<file path="src/rtl/gray_ptr_receiver.sv">
// Reader side of a Gray-coded pointer crossing: synchronizes a remote Gray
// count, decodes it, and reports the per-sample advance and backward moves.
module gray_ptr_receiver #(
    parameter int               WIDTH       = 4,
    parameter int               SYNC_STAGES = 2,
    parameter logic [WIDTH-1:0] RESET_VALUE = '0
) (
    input  logic             i_clk,
    input  logic             i_rst,
    input  logic [WIDTH-1:0] i_gray,
    input  logic             i_err_clr,
    output logic [WIDTH-1:0] o_gray_sync,
    output logic [WIDTH-1:0] o_bin,
    output logic             o_adv,
    output logic [WIDTH-1:0] o_delta,
    output logic             o_err
);

    function automatic logic [WIDTH-1:0] g2b(input logic [WIDTH-1:0] g);
        logic [WIDTH-1:0] b;
        b[WIDTH-1] = g[WIDTH-1];
        for (int i = WIDTH - 2; i >= 0; i--) begin
            b[i] = g[i] ^ b[i+1];
        end
        return b;
    endfunction

    localparam logic [WIDTH-1:0] BIN_RST = g2b(RESET_VALUE);

    logic [WIDTH-1:0] r_sync [SYNC_STAGES];
    logic [WIDTH-1:0] r_bin;
    logic [WIDTH-1:0] r_delta;
    logic             r_adv;
    logic             r_err;

    logic [WIDTH-1:0] w_nb;
    logic [WIDTH-1:0] w_delta;
    logic             w_back;

    // sync[0] takes the raw bus; no logic may sit ahead of it.
    always_ff @(posedge i_clk) begin
        if (i_rst) begin
            for (int k = 0; k < SYNC_STAGES; k++) begin
                r_sync[k] <= RESET_VALUE;
            end
        end else begin
            r_sync[0] <= i_gray;
            for (int k = 1; k < SYNC_STAGES; k++) begin
                r_sync[k] <= r_sync[k-1];
            end
        end
    end

    assign w_nb    = g2b(r_sync[SYNC_STAGES-1]);
    assign w_delta = w_nb - r_bin;
    // Deltas in the upper half of the ring can only be a backward move.
    assign w_back  = w_delta[WIDTH-1];

    always_ff @(posedge i_clk) begin
        if (i_rst) begin
            r_bin   <= BIN_RST;
            r_delta <= '0;
            r_adv   <= 1'b0;
            r_err   <= 1'b0;
        end else begin
            r_bin   <= w_nb;
            r_delta <= w_delta;
            r_adv   <= (w_nb != r_bin);
            if (w_back) begin
                r_err <= 1'b1;
            end else if (i_err_clr) begin
                r_err <= 1'b0;
            end
        end
    end

    assign o_gray_sync = r_sync[SYNC_STAGES-1];
    assign o_bin       = r_bin;
    assign o_delta     = r_delta;
    assign o_adv       = r_adv;
    assign o_err       = r_err;

endmodule

</file>
<file path="config.mk">
export PLATFORM = asap7
export DESIGN_NAME = gray_ptr_receiver
export DESIGN_NICKNAME = d
export VERILOG_FILES = /design/src/rtl/gray_ptr_receiver.sv
export SDC_FILE = /design/constraint.sdc
export NUM_CORES = 1
export LEC_CHECK = 0
export BUFFER_PORTS_ARGS = -buffer_cell BUFx2_ASAP7_75t_R
export CAP_MARGIN = 10
export CORE_AREA = 0.8 0.8 5.6 5.8
export CORNER = WC
export CTS_CLUSTER_SIZE = 24
export DETAILED_ROUTE_END_ITERATION = 8
export DIE_AREA = 0 0 6.4 6.6
export PLACE_DENSITY = 0.78
export SLEW_MARGIN = 0
export SYNTH_ARGS = -nofsm -noshare
export SYNTH_HDL_FRONTEND = slang
export SYNTH_SLANG_ARGS = --single-unit
</file>
<file path="constraint.sdc">
# times in ps, capacitances in fF
create_clock -name i_clk -period 885 [get_ports i_clk]
set_clock_uncertainty 15 [all_clocks]
set_input_delay 44.25 -clock i_clk [delete_from_list [all_inputs] [get_ports i_clk]]
set_output_delay 44.25 -clock i_clk [all_outputs]
set_load 10 [all_outputs]
</file>
### Word level (Yosys, flattened, before mapping)

Memory sizes are Yosys's and may differ from the RTL's.
Index checks and enable logic that the tools add are counted.

| operators by class | value |
|---|---|
| add/sub/neg operators | 1 |
| equality and inequality tests | 1 |
| multiplexer cells | 7 |
| bitwise gates (word level) | 5 |
| reductions and logical operators | 1 |

Operators by type and width:

| operator | count |
|---|---|
| 2-to-1 mux 4 bit | 2 |
| 2-to-1 mux 1 bit | 5 |
| inequality test 4 bit | 1 |
| subtractor 4 bit | 1 |
| bitwise XOR 1 bit | 3 |
| OR 1 bit | 2 |
| nonzero test 2 bit | 1 |

| storage, ports and cells | value |
|---|---|
| register bits | 10 |
| bits in writable memories | 8 |
| input bits | 7 |
| output and inout bits | 14 |
| word-level logic and storage cells | 20 |
| memories | 1 |

Memories:

| name | words | bits a word | read ports | clocked after memory_dff | wr ports | RTL line | source |
|---|---|---|---|---|---|---|---|
| r_sync | 2 | 4 | 2 | 0 | 2 | 30 | `logic [WIDTH-1:0] r_sync [SYNC_STAGES];` |

### Depth between registers and ports, before layout

Gate-level depths: netlist of the first run.

| depth | value |
|---|---|
| depth in word-level cells | 5 |
| gate-level depth with buffers | 8 |
| depth with buffers taken out | 8 |

### Least setup slack after synthesis of the first run

Ideal clock, no wire load.

| timing path | value |
|---|---|
| path kind | flip-flop to flip-flop |
| start point | memory r_sync[1][3] (netlist: r_sync[0][7]) |
| end point | register r_delta[2] (netlist: o_delta[2]) |
| arrival time | 438.9 ps |
| required time | 841.7 ps |
| setup slack | 402.7 ps |
| stages on the path, launching flop included | 9 |
| path buffers | 0 |
| period minus slack after synthesis | 482.3 ps |
| cells stage by stage | DFFHQNx1 XOR2x2 OR4x1 AND4x2 INVx1 FAx1 XOR2x2 XNOR2x2 AND2x2 |

RTL lines:

| element | RTL line | source |
|---|---|---|
| from (decl) | 30 |  |
| to (signal assigned) | 67 | `r_delta <= w_delta;` |
| to (decl) | 32 | `logic [WIDTH-1:0] r_delta;` |

==> impl_results.md, run 1 <==
- Post-CTS Setup Inserts: 0
- Vias per cell: approximately 4.8
- Grt total ovfl: 0
- Adder-cell share of the synthesized area: 0.0174
- Cells on worst reg2reg path: 8
- Worst setup path endpoint: o_delta[2]
- CP Capture Type: register
- Reg-to-Reg End: o_delta[2]
- Num CTS Buffers: 3
- Layout area overhead: 22.7%
- Unrepaired setup endpoints after global routing: no
- Largest net degree at the start of global routing: 13
- Xor/xnor share of the synthesized area: 0.139
- Peak clock frequency supported by timing: 2010 MHz
- First-pass DRT Iterations: 2
- Hold Path Class: in -> reg
- Final routed DRC violation total: 0
- Routed wire per std cell: about 1 um
- Deepest clock path buffer count: 2
- Global-route wire length before repair: approximately 270 um
- Root Driver: BUFx2_ASAP7_75t_R
- Commonest non-fill, non-tap cell in the layout: BUFx2_ASAP7_75t_R
- Shortest period the worst path allows: ~500 ps
- Main combinational cell family by area after synthesis: simple AND/OR/NAND/NOR gates
- Leak pwr: about 160 nW
- Final setup violation count: 0
- Final ANT Viol Nets: 0
- Number of filler instances in the final layout: roughly 120
- DP HPWL: between 100 and 150 um
- Mean Syn Cell Area: about 0.14 um^2
- Gr usage total: 0.0498
- Quantity of I/O buffers inserted on ports: 20
- Via total after detailed routing: between 600 and 700
- Final instance area: around 14 um^2
- Source of the worst register-to-register timing path: r_sync[0][7]
- Vert. Die Dim: approximately 6.6 um
- Synthesized area: between 10 and 15 um^2
- YS warnings: 1
- Starting Density: 0.507
- Number of nets in the final layout: around 120
- TritonCTS clock tree: done
- Compound-cell area share of the yosys netlist: 0.0760
- Reg clk slew, reported paths: around 44 ps
- Final RePlAce weighted congestion: 0.482
- Worst reg2reg setup slack: between 300 and 400 ps
- Final worst-path cycle share: 0.562
- Final Hold Vio Count: 0
- Post-synthesis share of cell area spent on and, or, nand and nor gates: 0.223
- Status: complete, no violations
- Cell Area, Placed: roughly 14 um^2
- Distinct cells, synth: 21
- Synth area leader: DFFHQNx1_ASAP7_75t_R
- Worst vdd rail ir drop: about 1200 uV
- Commonest cells after routing, fill and taps aside: 27 x BUFx2_ASAP7_75t_R, 18 x DFFHQNx1_ASAP7_75t_R, 16 x INVx1_ASAP7_75t_R
- Via count of the first global-routing pass: ~710
- Share of the synthesized area in the top cell type: 0.448
- Antenna fix cells: 0
- Share of synthesized area occupied by flip-flops and latches: 0.448
- Total number of clock tree sinks: 18
- Kind of critical path: reg -> reg
- Main area contributors after synthesis: DFFHQNx1_ASAP7_75t_R 45%, NOR2x1_ASAP7_75t_R 7.5%, XNOR2x2_ASAP7_75t_R 6.8%
- Signal arrival time at the worst endpoint: approximately 530 ps
- Iteration-0 DRC count of the detailed router: 5
- Core ar.: around 23 um^2
- Boundary Pins: 21
- Flops & latches, synth: 18
- Placement row count: 18
- H-tree lvl count: 1
- Origin of the worst setup path: r_sync[0][7]
- Horiz. Die Dim: roughly 6.4 um
- Proportion of layout cells with a drive suffix above 1: 0.463
- Final Slew Violations: 0
- Relative max-transition margin: 0.686
- Aggregate negative setup slack: 0 ps
- Largest fanout on the critical path: 6
- Power density of the placed cells: around 3100 mW/mm^2
- Clock latency at the later pin of the worst-skew pair: 64 ps
- Total wire length: around 150 um
- Gate count after technology mapping: 86
- Die ar.: 42.2 um^2
- Post-synth net total: 94
- Launching element type of the critical path: register
- Maxcap violations: 0
- Worst Tran Pin Value: a little over 100 ps
- Critical Path RT: a little over 900 ps
power by group:
part / switching, mW / internal (mW) / leakage [nW]
logic: 0.00935 / 0.00579 / 110
registers: 0.00101 / 0.0211 / 50.2
clock network: 0.00512 / 0.00274 / 2.83
routing by layer:
metal	wire length [um]	track usage
M7	0	0
M6	0	0
M5	7	0.0233
M4	16	0.0257
M3	72	0.106
M2	52	0.0884
worst min path at each step:
stage / slack, ps / from / depth (start not counted) / end
floorplan: 39 / i_gray[0] / 1 / r_sync[0][0]
global placement: 57 / r_sync[0][3] / 1 / r_sync[0][7]
detailed placement: 57 / r_sync[0][2] / 1 / r_sync[0][6]
CTS: 11 / i_rst / 2 / r_sync[0][5]
global route: 10 / i_rst / 2 / r_sync[0][5]
finish: 13 / i_rst / 2 / r_sync[0][5]
Yosys cell counts:
cell,instances
FAx1_ASAP7_75t_R,1
INVx2_ASAP7_75t_R,1
OR4x1_ASAP7_75t_R,4
INVx1_ASAP7_75t_R,16
XOR2x2_ASAP7_75t_R,3
AOI211x1_ASAP7_75t_R,1
NOR2x2_ASAP7_75t_R,1
XNOR2x2_ASAP7_75t_R,5
XNOR2x1_ASAP7_75t_R,2
AND3x1_ASAP7_75t_R,2
BUFx2_ASAP7_75t_R,5
AO211x2_ASAP7_75t_R,1
DFFHQNx1_ASAP7_75t_R,18
AND2x2_ASAP7_75t_R,7
AND4x2_ASAP7_75t_R,1
NOR2x1_ASAP7_75t_R,10
AND3x2_ASAP7_75t_R,1
NAND2x1_ASAP7_75t_R,1
OR3x1_ASAP7_75t_R,1
AO21x1_ASAP7_75t_R,2
AO21x2_ASAP7_75t_R,3
timing repair:
| action | CTS | global route |
|---|---|---|
| hold endpoints to repair | 4 | 0 |
| hold buffers | 4 | 0 |
| setup endpoints to repair | 0 | 0 |
| resized for setup | 0 | 0 |
metrics by stage:
stage / utilization / worst slack, ps / instances / total power, mW / hold WS [ps]
floorplan: - / 403 / 86 / 0.0357 / 38.9
global placement: 0.600 / 397 / 137 / 0.0379 / 56.8
detailed placement: 0.600 / 390 / 137 / 0.0380 / 57.3
CTS: 0.622 / 385 / 144 / 0.0456 / 11.1
global route: 0.622 / 369 / 144 / 0.0469 / 10.1
finish: 0.622 / 388 / 144 / 0.0452 / 12.6
cells by family (layout without fill, tap and decap cells):
kind of cell    count (synthesis)  after routing
simple gates                   28             28
buf+inv                        22             44
flops                          18             18
xor+xnor                       10             10
compound gates                  7              7
fa+ha+maj                       1              1
flip-flops by register name, summed over array words and instances, names as in the netlist:
name / flops
r_sync: 8
o_bin: 4
o_delta: 4
o_adv: 1
o_err: 1
critical path, stage by stage (launching register included):
cell and delay, ps:
DFFHQNx1_ASAP7_75t_R 117, XOR2x2_ASAP7_75t_R 79, OR4x1_ASAP7_75t_R 32, AND4x2_ASAP7_75t_R 58, INVx1_ASAP7_75t_R 21, FAx1_ASAP7_75t_R 36, XOR2x2_ASAP7_75t_R 50, XNOR2x2_ASAP7_75t_R 43
AND2x2_ASAP7_75t_R 28
layout make-up:
cell class | instances | area [um^2] | share of cell area
timing repair buffer | 24 | 1.75 | 0.122
inverter | 17 | 0.758 | 0.0528
clock buffer | 3 | 0.219 | 0.0152
multi-input combinational | 46 | 5.34 | 0.372
tap | 36 | 1.05 | 0.0731
sequential | 18 | 5.25 | 0.365
Note: power is estimated with default switching activity, not from simulation.
==> run 2, diff against run 1 <==
--- a/config.mk
+++ b/config.mk
@@ -7,12 +7,12 @@
 export LEC_CHECK = 0
 export BUFFER_PORTS_ARGS = -buffer_cell BUFx2_ASAP7_75t_R
 export CAP_MARGIN = 10
-export CORE_AREA = 0.8 0.8 5.6 5.8
+export CORE_AREA = 0.8 0.8 5.9 6.1
 export CORNER = WC
 export CTS_CLUSTER_SIZE = 24
 export DETAILED_ROUTE_END_ITERATION = 8
-export DIE_AREA = 0 0 6.4 6.6
-export PLACE_DENSITY = 0.78
+export DIE_AREA = 0 0 6.7 6.9
+export PLACE_DENSITY = 0.73
 export SLEW_MARGIN = 0
 export SYNTH_ARGS = -nofsm -noshare
 export SYNTH_HDL_FRONTEND = slang
==> constraint.sdc (replaced) <==
# times in ps, capacitances in fF
create_clock -name i_clk -period 450 [get_ports i_clk]
set_clock_uncertainty 15 [all_clocks]
set_input_delay 22.5 -clock i_clk [delete_from_list [all_inputs] [get_ports i_clk]]
set_output_delay 22.5 -clock i_clk [all_outputs]
set_load 10 [all_outputs]
==> run 2 against run 1 <==
  * The run now ends with setup timing unresolved
  * Critical path depth unchanged
  * Maximum frequency up 9.9%
  * Sequential share of layout area down 2.4 points
  * Wire length up 6.1%
  * Via count up 7.6%
  * Worst setup slack worse by 390 ps
  * Largest cell class unchanged
  * Largest power group unchanged
  * Highest routed layer unchanged
==> impl_results.md, run 2 (synthesis results as in run 1) <==
- Status: complete, but fails checks
- Violated checks: setup timing
- Via total after detailed routing: 739 (+7.6%)
- Signal arrival time at the worst endpoint: 488 ps (-40 ps)
- Aggregate negative setup slack: -2.81 ps (-2.81 ps)
- Grt total ovfl: 0 (unchanged)
- CP Capture Type: register
- Routed wire per std cell: 0.987 um (-3.9%)
- Maxcap violations: 0 (unchanged)
- Power density of the placed cells: 5900 mW/mm^2 (+87%)
- H-tree lvl count: 1 (unchanged)
- Proportion of layout cells with a drive suffix above 1: 0.529 (+0.0660)
- Hold Path Class: in -> reg
- Quantity of I/O buffers inserted on ports: 20 (unchanged)
- Die ar.: 46.2 um^2 (+9.4%)
- Vert. Die Dim: 6.90 um (+4.5%)
- Largest fanout on the critical path: 3 (-3)
- Number of filler instances in the final layout: 130 (+4.8%)
- Total number of clock tree sinks: 18 (unchanged)
- Final worst-path cycle share: 1.01 (+0.444)
- Switching part of the total power: 0.342 (about the same)
- Final setup violation count: 1 (+1)
- Kind of critical path: reg -> reg
- Portion of total power attributed to combinational logic: 0.351 (+0.014)
- Clock power share: 0.172 (-0.002)
- Boundary Pins: 21 (unchanged)
- Sequential standard cell area: 5.25 um^2 (unchanged)
- Relative max-transition margin: 0.680 (-0.00543)
- Deepest clock path buffer count: 2 (unchanged)
- Antenna fix cells: 0 (unchanged)
- M4 wire len: 13 um (-19%)
- Most congested layer reported by global routing: M3
- Final setup slack of the worst path: -2.81 ps (-390 ps)
- TritonCTS clock tree: done
- Peak clock frequency supported by timing: 2210 MHz (+9.9%)
- Critical Path RT: 485 ps (-431 ps)
- Worst vdd rail ir drop: 2240 uV (+82%)
- Num CTS Buffers: 3 (unchanged)
- Largest net degree at the start of global routing: 13 (unchanged)
- Vias per cell: 4.65 (-2.6%)
- Switching power summed over all nets: 31.0 uW (+100%)
- Leak pwr: 178 nW (+9.1%)
- Register with the most flip-flops: r_sync
- Global-route M4 utilization: 0.0190 (-0.00666)
- Clock latency at the later pin of the worst-skew pair: 64 ps (about the same)
- Total wire length: 157 um (+6.1%)
- Multi-input logic area: 5.34 um^2 (unchanged)
- M2 Track Usage GR: 0.0769 (-0.0115)
- Worst Setup Slack post-DPL: 0.352 ps (-389 ps)
- First-pass DRT Iterations: 2 (unchanged)
- Core ar.: 26.0 um^2 (+13%)
- Placement row count: 19 (+1)
- Final ANT Viol Nets: 0 (unchanged)
- Shortest period the worst path allows: 453 ps (-44.6 ps)
- Root Driver: BUFx2_ASAP7_75t_R
- Gr usage total: 0.0478 (-0.00196)
- M2 wire length: 50 um (-3.8%)
- Unrepaired setup endpoints after global routing: yes
- Post-CTS resize count: 0 (unchanged)
- Design internal power: 59.5 uW (+100%)
- Global-route wire length before repair: 286 um (+7.9%)
- Via count of the first global-routing pass: 764 (+8.1%)
- Worst Tran Pin Value: 102 ps (+1.74 ps)
- Launching element type of the critical path: register
- Sequential share of power: 0.477 (-0.012)
- Horiz. Die Dim: 6.70 um (+4.7%)
- Final routed DRC violation total: 0 (unchanged)
- Commonest non-fill, non-tap cell in the layout: BUFx2_ASAP7_75t_R
- Final Slew Violations: 0 (unchanged)
- M3 track demand over resource in global routing: 0.111 (+0.00561)
- Layout area overhead: 31.4%
- Number of nets in the final layout: 131 (+11%)
- Final Hold Vio Count: 0 (unchanged)
- Final RePlAce weighted congestion: 0.458 (-5.0%)
- DP HPWL: 126 um (+2.7%)
- Iteration-0 DRC count of the detailed router: 2 (-3)
- Starting Density: 0.450 (-0.0573)
- Number of flip-flops in the largest register: 8 (unchanged)
- Reg clk slew, reported paths: 44 ps (about the same)
- Routed wire length on M3: 87 um (+21%)
- Commonest cells after routing, fill and taps aside: 40 x BUFx2_ASAP7_75t_R, 18 x DFFHQNx1_ASAP7_75t_R, 15 x INVx1_ASAP7_75t_R
## run 2: cell count changes in the layout (fill, tap and decap cells not counted), sizes merged
cell / before / now
BUF: 27 / 40
## run 2: metal layers
layer / vias to the layer above / part of all wire
M1: 323 / -
M3: 32 / 0.55
M2: 371 / 0.32
M7: - / 0
M4: 13 / 0.083
M6: 0 / 0
M5: 0 / 0.038
## run 2: metrics by stage
step / util / hold WS, ps / power [mW] / cells / instance area, um^2
global route: 0.591 / 12.5 / 0.0941 / 159 / 15.4
floorplan: - / 17.1 / 0.0702 / 86 / 11.7
CTS: 0.591 / 13.2 / 0.0915 / 159 / 15.4
finish: 0.591 / 13.5 / 0.0907 / 159 / 15.4
detailed placement: 0.554 / 43.1 / 0.0757 / 146 / 14.4
global placement: 0.554 / 42.9 / 0.0754 / 146 / 14.4
## run 2: final timing paths
| path | startpoint | to | cells past startpoint | slack (ps) |
|---|---|---|---|---|
| worst max-delay path | r_sync[0][6] | o_delta[2] | 8 | -3 |
| worst min-delay path | i_rst | o_bin[3] | 3 | 14 |
| worst min register to register | r_sync[0][0] | r_sync[0][4] | 1 | 52 |
| worst max register to register | r_sync[0][6] | o_delta[2] | 8 | -3 |
## run 2: area by class of cell
class,instances,share of cell area
clock buffer,3,0.0142
inverter,17,0.0502
multi-input combinational,46,0.347
sequential,18,0.341
tap,38,0.0720
timing repair buffer,37,0.175
## run 2: power by group through the flow
stage	Sequential [mW]	Combinational (mW)	Clock, mW
6_report	0.0433	0.0318	0.0156
5_1_grt	0.0435	0.0332	0.0174
4_1_cts	0.0433	0.0320	0.0162
3_5_place_dp	0.0448	0.0309	0
3_3_place_gp	0.0447	0.0306	0
2_1_floorplan	0.0448	0.0254	0
## run 2: critical path, cell delays in order (launching register included)
cell	delay (ps)
DFFHQNx1_ASAP7_75t_R	106
XOR2x2_ASAP7_75t_R	66
OR4x1_ASAP7_75t_R	25
AND4x2_ASAP7_75t_R	56
INVx2_ASAP7_75t_R	15
FAx1_ASAP7_75t_R	33
XOR2x2_ASAP7_75t_R	51
XNOR2x2_ASAP7_75t_R	43
AND2x2_ASAP7_75t_R	27
## run 2: repair_timing
item | 4_1_cts | 5_1_grt
setup endpoints to repair | 1 | 1
hold endpoints to repair | 14 | 0
setup buffers | 0 | 0
cloned | 0 | 0
hold buffers | 10 | 0
==> run 3, diff against run 2 <==
--- a/config.mk
+++ b/config.mk
@@ -7,11 +7,11 @@
 export LEC_CHECK = 0
 export BUFFER_PORTS_ARGS = -buffer_cell BUFx2_ASAP7_75t_R
 export CAP_MARGIN = 10
-export CORE_AREA = 0.8 0.8 5.9 6.1
+export CORE_AREA = 0.5 0.5 5.6 5.8
 export CORNER = WC
 export CTS_CLUSTER_SIZE = 24
 export DETAILED_ROUTE_END_ITERATION = 8
-export DIE_AREA = 0 0 6.7 6.9
+export DIE_AREA = 0 0 6.1 6.3
 export PLACE_DENSITY = 0.73
 export SLEW_MARGIN = 0
 export SYNTH_ARGS = -nofsm -noshare
==> run 3 against run 2 <==
  * The run still ends with setup timing unresolved
  * Sequential share of layout area stayed put
  * Register-to-register slack hardly changed
  * Combinational power hardly changed
  * Via count is 2.2% higher
  * Wire length is 1.9% higher
  * Non-clock buffer count stayed put
  * Critical path type unchanged
  * Largest power group unchanged
  * Highest routed layer unchanged
==> impl_results.md, run 3 (synthesis results as in run 1) <==
- Vias per cell: 4.75 (+2.2%)
- Largest fanout on the critical path: 3 (unchanged)
- Unrepaired setup endpoints after global routing: yes
- Final setup violation count: 1 (unchanged)
- Status: complete, but fails checks
- Global-route wire length before repair: 271 um (-5.2%)
- Number of filler instances in the final layout: 130 (unchanged)
- Num CTS Buffers: 3 (unchanged)
- Routed wire length on M3: 89 um (+2.3%)
- Worst vdd rail ir drop: 3140 uV (+40%)
- Core ar.: 25.8 um^2 (-1.1%)
- Worst Setup Slack post-DPL: -1.07 ps (-1.42 ps)
- Layout area overhead: 31.4% (unchanged)
- Critical Path RT: 482 ps (-3 ps)
- Maxcap violations: 0 (unchanged)
- Deepest clock path buffer count: 2 (unchanged)
- Proportion of layout cells with a drive suffix above 1: 0.529 (unchanged)
- Reg clk slew, reported paths: 46 ps (+2 ps)
- Post-CTS Setup Inserts: 0 (unchanged)
- Placement row count: 19 (unchanged)
- Violated checks: setup timing
- Final setup slack of the worst path: -4.05 ps (-1.24 ps)
- Post-Route Utilization: 0.597 (+0.00635)
- Sequential standard cell area: 5.25 um^2 (unchanged)
- TritonCTS clock tree: done
- Signal arrival time at the worst endpoint: 486 ps (about the same)
- Starting Density: 0.454 (+0.00483)
- Launching element type of the critical path: register
- Post-layout total power: 91.2 uW (+0.50%)
- Antenna fix cells: 0 (unchanged)
- Number of flip-flops in the largest register: 8 (unchanged)
- Shortest period the worst path allows: 454 ps (+1.24 ps)
- Via total after detailed routing: 755 (+2.2%)
- Iteration-0 DRC count of the detailed router: 4 (+2)
- DP HPWL: 125 um (-0.95%)
- M2 wire length: 50 um (unchanged)
- Final RePlAce weighted congestion: 0.474 (+3.5%)
- Boundary Pins: 21 (unchanged)
- Register with the most flip-flops: r_sync
- Grt total ovfl: 0 (unchanged)
- Final Hold Vio Count: 0 (unchanged)
- Number of nets in the final layout: 131 (unchanged)
- M4 wire len: 14 um (+7.7%)
- Largest net degree at the start of global routing: 13 (unchanged)
- First-pass DRT Iterations: 2 (unchanged)
- Worst Tran Pin Value: 103 ps (+1.10 ps)
- Clock latency at the later pin of the worst-skew pair: 65 ps (about the same)
- Via count of the first global-routing pass: 722 (-5.5%)
- Kind of critical path: reg -> reg
- Commonest non-fill, non-tap cell in the layout: BUFx2_ASAP7_75t_R
- Post-CTS resize count: 0 (unchanged)
- Vert. Die Dim: 6.30 um (-8.7%)
- Leak pwr: 178 nW (unchanged)
- Number of cells in the design after placement: 146 (unchanged)
- Peak clock frequency supported by timing: 2200 MHz (-0.27%)
- Final Slew Violations: 0 (unchanged)
- H-tree lvl count: 1 (unchanged)
- CP Capture Type: register
- Cell Area, Placed: 14.4 um^2 (unchanged)
- Final instance area: 15.4 um^2 (unchanged)
- Multi-input logic area: 5.34 um^2 (unchanged)
- Power density of the placed cells: 5930 mW/mm^2 (+0.50%)
- Gr usage total: 0.0567 (+0.00889)
- Quantity of I/O buffers inserted on ports: 20 (unchanged)
- Commonest cells after routing, fill and taps aside: 40 x BUFx2_ASAP7_75t_R, 18 x DFFHQNx1_ASAP7_75t_R, 15 x INVx1_ASAP7_75t_R
- Final ANT Viol Nets: 0 (unchanged)
- Non-Filler Instances: 159 (unchanged)
- Root Driver: BUFx2_ASAP7_75t_R
- Horiz. Die Dim: 6.10 um (-9.0%)
- Final worst-path cycle share: 1.01 (+0.00276)
- Relative max-transition margin: 0.677 (-0.00344)
- Routed wire per std cell: 1.01 um (+1.9%)
- Total number of clock tree sinks: 18 (unchanged)
- Die ar.: 38.4 um^2 (-17%)
- Hold Path Class: in -> reg
- Total wire length: 160 um (+1.9%)
- Final routed DRC violation total: 0 (unchanged)
## run 3: stage by stage
stage / hold slack [ps] / TNS (ps)
final: 12.8 / -4.05
after global routing: 13.9 / -17.1
after CTS: 12.2 / -5.15
after detailed placement: 43.0 / -1.07
after global placement: 42.9 / 0
after floorplan: 17.1 / -24.1
## run 3: report_power, final
group / total, mW / internal, mW / switching [mW] / leakage (nW)
Combinational: 0.0319 / 0.0127 / 0.0191 / 125
Sequential: 0.0433 / 0.0414 / 0.00186 / 50.2
Clock: 0.0160 / 0.00540 / 0.0106 / 2.83
## run 3: cell type report
| type | instances | share of cell area |
|---|---|---|
| Tap cell | 38 | 0.0720 |
| Multi-Input combinational cell | 46 | 0.347 |
| Timing Repair Buffer | 37 | 0.175 |
| Clock buffer | 3 | 0.0142 |
| Sequential cell | 18 | 0.341 |
| Inverter | 17 | 0.0502 |
## run 3: path summary, 6_finish.rpt
check               start            to  slack [ps]  cells past startpoint
max          r_sync[0][6]    o_delta[2]          -4                      8
min                 i_rst  r_sync[0][4]          13                      3
max reg2reg  r_sync[0][6]    o_delta[2]          -4                      8
min reg2reg  r_sync[0][2]  r_sync[0][6]          55                      1
## run 3: repair_timing
action / 4_1_cts / 5_1_grt
hold buffers: 10 / 0
pin swaps: 0 / 0
endpoints found under the hold margin: 14 / 0
setup endpoints to repair: 1 / 1
## run 3: per-layer routing
layer / track usage / share of wire / vias up
M7: 0 / 0 / -
M6: 0 / 0 / 0
M5: 0.0231 / 0.031 / 0
M4: 0.0276 / 0.088 / 12
M3: 0.133 / 0.56 / 36
M2: 0.0890 / 0.31 / 384
M1: - / - / 323
## run 3: critical path: stages, from the launching register on
cell                  delay, ps
DFFHQNx1_ASAP7_75t_R        104
XOR2x2_ASAP7_75t_R           66
OR4x1_ASAP7_75t_R            25
AND4x2_ASAP7_75t_R           57
INVx2_ASAP7_75t_R            15
FAx1_ASAP7_75t_R             33
XOR2x2_ASAP7_75t_R           51
XNOR2x2_ASAP7_75t_R          43
AND2x2_ASAP7_75t_R           27
